File: src/rtl/ptp_event_io.sv
// ptp_event_io: multi-channel event timestamp capture and second-aligned periodic pulse generation (optional input deglitch filter: PTP_EVT_DEGLITCH_EN)
module ptp_event_io #(
  parameter int N_IN        = 2,
  parameter int N_OUT       = 2,
  parameter int FIFO_AW     = 3,
  parameter int SYNC_STAGES = 2
) (
  input  logic                 rtc_clk,
  input  logic                 rtc_rst_n,
  input  logic [31:0]          tick_inc_i,
  input  logic [79:0]          rtc_std_i,
  input  logic [15:0]          rtc_fns_i,
  input  logic [N_IN-1:0]      evt_i,
  input  logic [2*N_IN-1:0]    evt_edge_i,
  input  logic                 ts_pop_i,
  output logic                 ts_valid_o,
  output logic [95:0]          ts_data_o,
  output logic [2:0]           ts_chan_o,
  output logic                 ts_edge_o,
  output logic [FIFO_AW:0]     ts_count_o,
  output logic                 ts_ovf_o,
  input  logic                 ovf_clr_i,
  input  logic [N_OUT-1:0]     out_en_i,
  input  logic [32*N_OUT-1:0]  out_period_i,
  input  logic [32*N_OUT-1:0]  out_width_i,
  output logic [N_OUT-1:0]     pulse_o
);
  localparam int DEPTH = 1 << FIFO_AW;
  localparam logic [31:0] NS_SEC = 32'd1_000_000_000;
  typedef enum logic [1:0] {IDLE, ARMED, HIGH, LOW} pstate_t;
  logic [N_IN-1:0] hit, rise, pend_v;
  logic [96:0] pend_d [N_IN];
  logic push, push_ok, pop, full, drop;
  logic [2:0] sel;
  logic [99:0] entry, head;
  logic [99:0] mem [DEPTH];
  logic [FIFO_AW-1:0] wr, rd;
  logic [FIFO_AW:0] cnt;
  logic [32:0] sum;
  logic [31:0] adj, adj_q, adj_p;
  logic wrap;

  for (genvar c = 0; c < N_IN; c++) begin : g_in
    logic [SYNC_STAGES-1:0] sync;
    logic filt, lvl;
    logic [1:0] ev;
`ifdef PTP_EVT_DEGLITCH_EN
    logic [1:0] hist;
    // last two synchronised samples; level accepted only after three equal samples
    always_ff @(posedge rtc_clk or negedge rtc_rst_n)
      if (!rtc_rst_n) hist <= '0;
      else hist <= {hist[0], sync[SYNC_STAGES-1]};
    assign lvl = (sync[SYNC_STAGES-1] == hist[0] && hist[0] == hist[1]) ? sync[SYNC_STAGES-1] : filt;
`else
    assign lvl = sync[SYNC_STAGES-1];
`endif
    // synchroniser, delayed level and registered rise/fall flags
    always_ff @(posedge rtc_clk or negedge rtc_rst_n)
      if (!rtc_rst_n) begin
        sync <= '0;
        filt <= 1'b0;
        ev   <= 2'b00;
      end else begin
        sync <= {sync[SYNC_STAGES-2:0], evt_i[c]};
        filt <= lvl;
        ev   <= {lvl & ~filt, ~lvl & filt};
      end
    assign hit[c]  = (ev[1] & evt_edge_i[2*c]) | (ev[0] & evt_edge_i[2*c+1]);
    assign rise[c] = ev[1];
  end

  // lowest-index full pending register wins the single push slot
  always_comb begin
    push  = 1'b0;
    sel   = '0;
    entry = '0;
    for (int i = N_IN - 1; i >= 0; i--)
      if (pend_v[i]) begin
        push  = 1'b1;
        sel   = 3'(i);
        entry = {pend_d[i][96:1], 3'(i), pend_d[i][0]};
      end
  end

  assign full    = cnt == (FIFO_AW+1)'(DEPTH);
  assign pop     = ts_pop_i && cnt != '0;
  assign push_ok = push && (!full || pop);
  assign drop    = |(hit & pend_v);

  // per-channel one-entry holding registers between edge detect and FIFO
  always_ff @(posedge rtc_clk or negedge rtc_rst_n)
    if (!rtc_rst_n) begin
      pend_v <= '0;
      for (int i = 0; i < N_IN; i++) pend_d[i] <= '0;
    end else begin
      for (int i = 0; i < N_IN; i++) begin
        if (push_ok && sel == 3'(i)) pend_v[i] <= 1'b0;
        if (hit[i] && !pend_v[i]) begin
          pend_v[i] <= 1'b1;
          pend_d[i] <= {rtc_std_i, rtc_fns_i, rise[i]};
        end
      end
    end

  // sticky overflow; a new drop wins over a clear in the same cycle
  always_ff @(posedge rtc_clk or negedge rtc_rst_n)
    if (!rtc_rst_n) ts_ovf_o <= 1'b0;
    else ts_ovf_o <= drop ? 1'b1 : ovf_clr_i ? 1'b0 : ts_ovf_o;

  // FIFO pointers and occupancy
  always_ff @(posedge rtc_clk or negedge rtc_rst_n)
    if (!rtc_rst_n) begin
      wr  <= '0;
      rd  <= '0;
      cnt <= '0;
    end else begin
      wr  <= wr + FIFO_AW'(push_ok);
      rd  <= rd + FIFO_AW'(pop);
      cnt <= cnt + (FIFO_AW+1)'(push_ok) - (FIFO_AW+1)'(pop);
    end

  // FIFO storage; on full pop+push the write lands in the slot being vacated
  always_ff @(posedge rtc_clk)
    if (push_ok) mem[wr] <= entry;

  assign head       = mem[rd];
  assign ts_valid_o = cnt != '0;
  assign ts_data_o  = ts_valid_o ? head[99:4] : '0;
  assign ts_chan_o  = ts_valid_o ? head[3:1] : '0;
  assign ts_edge_o  = ts_valid_o & head[0];
  assign ts_count_o = cnt;

  assign sum = {1'b0, rtc_std_i[31:0]} + 33'(tick_inc_i[31:26]);
  assign adj = sum >= {1'b0, NS_SEC} ? 32'(sum - {1'b0, NS_SEC}) : sum[31:0];

  // one-tick lookahead nanoseconds and its previous value for wrap detection
  always_ff @(posedge rtc_clk or negedge rtc_rst_n)
    if (!rtc_rst_n) begin
      adj_q <= '0;
      adj_p <= '0;
    end else begin
      adj_q <= adj;
      adj_p <= adj_q;
    end

  assign wrap = adj_q < adj_p;

  for (genvar o = 0; o < N_OUT; o++) begin : g_out
    pstate_t st, st_n, s0;
    logic [31:0] per_raw, wid_raw, per, wid, nxt, nxt_n, n0, ce, ce_n, c0;
    logic pul, pul_n;
    assign per_raw = out_period_i[32*o +: 32];
    assign wid_raw = out_width_i[32*o +: 32];
    assign per = (per_raw == '0 || per_raw > NS_SEC) ? NS_SEC : per_raw;
    assign wid = (wid_raw == '0 || wid_raw >= per) ? per >> 1 : wid_raw;
    assign s0  = wrap ? ARMED : st;
    assign n0  = wrap ? '0 : nxt;
    assign c0  = (wrap && ce > NS_SEC) ? NS_SEC : ce;
    // a second wrap re-arms from ns 0 so the first rise of each second lands on the wrap cycle
    always_comb begin
      st_n  = s0;
      nxt_n = n0;
      ce_n  = c0;
      pul_n = pul;
      if (!out_en_i[o]) begin
        st_n  = IDLE;
        nxt_n = '0;
        pul_n = 1'b0;
      end else if (s0 == ARMED && adj_q >= n0) begin
        st_n  = HIGH;
        pul_n = 1'b1;
        ce_n  = n0 + wid;
        nxt_n = n0 + per;
      end else if (s0 == HIGH && adj_q >= c0) begin
        st_n  = LOW;
        pul_n = 1'b0;
      end else if (s0 == LOW && n0 < NS_SEC) begin
        st_n  = ARMED;
      end
    end
    // pulse state registers
    always_ff @(posedge rtc_clk or negedge rtc_rst_n)
      if (!rtc_rst_n) begin
        st  <= IDLE;
        nxt <= '0;
        ce  <= '0;
        pul <= 1'b0;
      end else begin
        st  <= st_n;
        nxt <= nxt_n;
        ce  <= ce_n;
        pul <= pul_n;
      end
    assign pulse_o[o] = pul;
  end
endmodule

File: config.mk
export PLATFORM = asap7
export DESIGN_NAME = ptp_event_io
export DESIGN_NICKNAME = d
export VERILOG_FILES = /design/src/rtl/ptp_event_io.sv
export SDC_FILE = /design/constraint.sdc
export NUM_CORES = 2
export LEC_CHECK = 0
export ABC_AREA = 1
export BUFFER_PORTS_ARGS = -buffer_cell BUFx2_ASAP7_75t_R
export CAP_MARGIN = 30
export CORE_AREA = 1 1 45.1 45.3
export CORNER = WC
export CTS_BUF_LIST = BUFx16f_ASAP7_75t_R
export DETAILED_ROUTE_END_ITERATION = 7
export DIE_AREA = 0 0 46.1 46.3
export PLACE_DENSITY = 0.75
export SLEW_MARGIN = 20
export SYNTH_ARGS = -nofsm -noshare
export SYNTH_HDL_FRONTEND = slang
export SYNTH_SLANG_ARGS = --single-unit
File: constraint.sdc
# times in ps, capacitances in fF
create_clock -name rtc_clk -period 1110 [get_ports rtc_clk]
set_clock_uncertainty 15 [all_clocks]
set_input_delay 0 -clock rtc_clk [delete_from_list [all_inputs] [get_ports rtc_clk]]
set_output_delay 0 -clock rtc_clk [all_outputs]
set_load 1 [all_outputs]
==> results.sh <==
export IMPL_unrepaired_setup_endpoints_after_global_routing="false"
export IMPL_synth_commonest_cells="AO21x1_ASAP7_75t_R, NOR2x1_ASAP7_75t_R, INVx1_ASAP7_75t_R"
export IMPL_hold_path_startpoint="rtc_std_i[1]"
export IMPL_max_cap_violations=0
export IMPL_route_layer_m2_wl_um=8970
export IMPL_layout_drive_gt1_share_pct=21.5
export IMPL_synth_warning_count=1
export IMPL_grt_pass1_vias=74800
export IMPL_crit_path_top_delay_cell="DFFASRHQNx1_ASAP7_75t_R"
export IMPL_synth_area_top_cells="DFFHQNx1_ASAP7_75t_R, AO21x1_ASAP7_75t_R, DFFASRHQNx1_ASAP7_75t_R, NOR2x1_ASAP7_75t_R, NAND2x1_ASAP7_75t_R"
export IMPL_clkSlewWorstSetupHoldPaths_ps=29
export IMPL_clock_tree_htree_level_count=3
export IMPL_placer_s_final_routability_congestion_estimate=0.620
export IMPL_fin_cells=10700
export IMPL_detailed_place_area_mm2=0.00112
export IMPL_yosys_most_used_dff="DFFHQNx1_ASAP7_75t_R"
export IMPL_synth_async_reset_ratio_pct=34.6
export IMPL_yosys_cell_count_top_type="AO21x1_ASAP7_75t_R"
export IMPL_p_leak_uw=13.3
export IMPL_place_ws_ps=-35.1
export IMPL_viasPerCell=7.60
export IMPL_fillers=10100
export IMPL_hold_viol_final=0
export IMPL_post_dp_hpwl_um=18600
export IMPL_die_width_um=46.1
export IMPL_grt_use_total_pct=14.6
export IMPL_tritoncts="done"
export IMPL_synthesis_instances=8918
export IMPL_io_pins=376
export IMPL_worst_slew_pin_slew_ps=278
export IMPL_m4_wirelength_um=2880
export IMPL_antenna_diode_count=0
export IMPL_synthDominantAreaCellType="DFFHQNx1_ASAP7_75t_R"
export IMPL_cp_top_family="compound AO/OA/AOI/OAI gates"
export IMPL_number_of_cell_rows=163
export IMPL_wp_data_required_ps=1183
export IMPL_drt_first_iter_violations=1643
export IMPL_end_kind="flop"
export IMPL_nNetsFinal=10500
export IMPL_timing_final_crit_share_pct=97.9
export IMPL_finish_instance_area_mm2=0.00121
export IMPL_max_clock_freq_mhz=921
export IMPL_clock_tree_root_cell="BUFx16f_ASAP7_75t_R"
export IMPL_critPathMaxFanout=15
export IMPL_m3RoutedLength_um=13900
export IMPL_most_repeated_library_cell_on_the_critical_path="AOI21x1_ASAP7_75t_R"
export IMPL_run_status="finished, final reports clean"
export IMPL_worstSkewPairLatency_ps=129
export IMPL_slew_headroom_pct=13.0
export IMPL_die_y_um=46.3
export IMPL_cts_buffer_count=70
export IMPL_wire_per_inst_um=2.48
export IMPL_arrival_ps=1159
export IMPL_core_area_mm2=0.00194
export IMPL_clock_sink_count=1199
export IMPL_grt_first_pass_wirelength_um=40100
export IMPL_drcViolationCount=0
export IMPL_drtPass1Iterations=6
export IMPL_avgSynthCellArea_um2=0.121
export IMPL_grt_max_degree=102
export IMPL_clockBufferDepth=3
export IMPL_crit_reg2reg_launch="adj_q[23]$_DFF_PN0_"
export IMPL_powerDensity_mw_per_mm2=4390
export IMPL_synth_ff_latch_count=1199
export IMPL_post_place_cells=9863
export IMPL_areaGrowthSynthToFinish_pct=11.9
export IMPL_report_final_setup_viol=0
export IMPL_detail_route_antenna_nets=0
export IMPL_placement_io_buffers=347
export IMPL_cp_start_kind="flop"
export IMPL_worstHoldPathType="in -> reg"
export IMPL_detail_route_wirelength_um=26600
export IMPL_netlist_area_leader_share_pct=21.1
export IMPL_post_route_min_period_ps=1086
export IMPL_hold_worst_slack_ps=9.83
export IMPL_maxSlewViolCount=0
export IMPL_synthDistinctLibCells=49
export IMPL_critical_path_startpoint="adj_q[23]$_DFF_PN0_"
export IMPL_timing_critical_path_slowest_cell_delay_ps=144
export IMPL_final_setup_tns_ps=0
export IMPL_num_vias=81500
export IMPL_worst_slack_ps=23.7
export IMPL_synth_seq_area_share_pct=35.7
export IMPL_cp_buf_inv_count=5
export IMPL_vdd_ir_drop_max_v=0.00247
export IMPL_worstSetupPathType="reg -> reg"
export IMPL_total_congestion_overflow=0
export IMPL_mappedNetlistArea_mm2=0.00108
export IMPL_die_area_mm2=0.00213
export IMPL_initial_core_util_pct=55.8
-- layer usage --
| metal | share of wire (%) | track usage, % |
|---|---|---|
| M7 | 0.015 | 0 |
| M6 | 0.019 | 0 |
| M5 | 3.0 | 3.01 |
| M4 | 11 | 2.84 |
| M3 | 52 | 32.3 |
| M2 | 34 | 32.5 |
-- final timing paths --
path                                                   end  slack (ps)  cells past startpoint
worst max-delay path            g_out[1].nxt[31]$_DFF_PN0_          24                     25
worst min-delay path               pend_d[115]$_DFFE_PN0P_          10                      6
worst max register to register  g_out[1].nxt[31]$_DFF_PN0_          24                     25
worst min register to register   g_in[1].sync[1]$_DFF_PN0_          40                      1
max in group asynchronous          pend_d[170]$_DFFE_PN0P_         817                      9
min in group asynchronous          pend_d[106]$_DFFE_PN0P_          27                      6
-- where the power goes --
| group | internal (uW) | total [uW] | switching (uW) | leakage [uW] |
|---|---|---|---|---|
| sequential | 1660 | 1940 | 272 | 3.14 |
| combinational | 1260 | 2590 | 1320 | 9.56 |
| clock | 405 | 787 | 381 | 0.638 |
-- worst register-to-register path, stage delays in order (launching register included) --
cell and delay [ps]:
DFFASRHQNx1_ASAP7_75t_R 144, XNOR2x2_ASAP7_75t_R 67, AND3x1_ASAP7_75t_R 43, AND3x1_ASAP7_75t_R 53
AOI21x1_ASAP7_75t_R 19, INVx1_ASAP7_75t_R 17, AOI21x1_ASAP7_75t_R 18, OAI21x1_ASAP7_75t_R 31
BUFx6f_ASAP7_75t_R 56, INVx1_ASAP7_75t_R 55, OR2x2_ASAP7_75t_R 66, NOR2x1_ASAP7_75t_R 44
AOI21x1_ASAP7_75t_R 35, OAI21x1_ASAP7_75t_R 39, NAND2x1_ASAP7_75t_R 31, AOI21x1_ASAP7_75t_R 35
OAI21x1_ASAP7_75t_R 30, AOI21x1_ASAP7_75t_R 25, OAI21x1_ASAP7_75t_R 28, AOI21x1_ASAP7_75t_R 35
OAI21x1_ASAP7_75t_R 31, AOI21x1_ASAP7_75t_R 38, OAI21x1_ASAP7_75t_R 21, BUFx2_ASAP7_75t_R 34
NOR2x1_ASAP7_75t_R 13, BUFx2_ASAP7_75t_R 25
-- timing repair --
| action | 4_1_cts | 5_1_grt |
|---|---|---|
| hold buffers | 704 | 0 |
| endpoints found under the hold margin | 472 | 0 |
| setup buffers | 0 | 3 |
| setup endpoints to repair | 0 | 22 |
-- layout make-up --
class                      instances  area, um^2  share of cell area (%)
multi-input combinational       6240         613                    50.7
sequential                      1199         386                    31.9
timing repair buffer            1363         107                    8.87
tie                              417        18.2                    1.51
clock buffer                      80        25.7                    2.12
clock inverter                    49        5.42                   0.448
inverter                         961        42.6                    3.52
tap                              408        11.9                   0.983
-- state kept, by name, summed over array words and instances (netlist names) --
name / count
pend_v: 2
ts_ovf_o: 1
adj_q: 32
g_out.st: 4
g_out.pul: 2
g_in.ev: 4
ts_count_o: 4
mem: 784
g_out.ce: 64
rd: 3
g_out.nxt: 64
adj_p: 32
pend_d: 194
g_in.sync: 4
g_in.filt: 2
wr: 3
-- cell families after synthesis --
| group | after synthesis | share of synthesized area (%) |
|---|---|---|
| compound gates | 3162 | 28.6 |
| simple gates | 2754 | 23.3 |
| buf+inv | 1477 | 7.65 |
| flops | 1199 | 35.7 |
| xor+xnor | 282 | 4.19 |
| fa+ha+maj | 42 | 0.557 |
| other cells | 2 | 0.00809 |
-- metrics by stage --
stage                     utilization [%]  total power [uW]
after floorplan                         -              4030
after global placement               57.9              4420
after detailed placement             57.9              4450
after CTS                            62.2              5280
after global routing                 62.4              5490
final                                62.4              5320
-- placed cells by master (no fill, tap or decap), types with 16 or more instances in the layout --
cell                     count
INVx1_ASAP7_75t_R          943
NOR2x1_ASAP7_75t_R        1473
XOR2x2_ASAP7_75t_R         232
NAND2x1_ASAP7_75t_R        618
AOI22x1_ASAP7_75t_R         23
BUFx6f_ASAP7_75t_R          48
OAI22x1_ASAP7_75t_R         34
AO22x1_ASAP7_75t_R         132
TIEHIx1_ASAP7_75t_R        415
AO21x1_ASAP7_75t_R        2170
BUFx16f_ASAP7_75t_R         85
NAND3x1_ASAP7_75t_R         50
OR3x1_ASAP7_75t_R           48
XNOR2x2_ASAP7_75t_R         45
OAI21x1_ASAP7_75t_R        320
AOI21x1_ASAP7_75t_R        401
NOR2x2_ASAP7_75t_R          16
OA21x2_ASAP7_75t_R          38
BUFx2_ASAP7_75t_R         1236
INVx2_ASAP7_75t_R           31
BUFx3_ASAP7_75t_R           35
BUFx5_ASAP7_75t_R           25
MAJx2_ASAP7_75t_R           35
DFFHQNx1_ASAP7_75t_R       784
AND3x1_ASAP7_75t_R         144
AND2x2_ASAP7_75t_R         262
AND4x1_ASAP7_75t_R          27
NOR3x1_ASAP7_75t_R          23
NAND2x2_ASAP7_75t_R         35
DFFASRHQNx1_ASAP7_75t_R    415
Note: power is estimated with default switching activity, not from simulation.
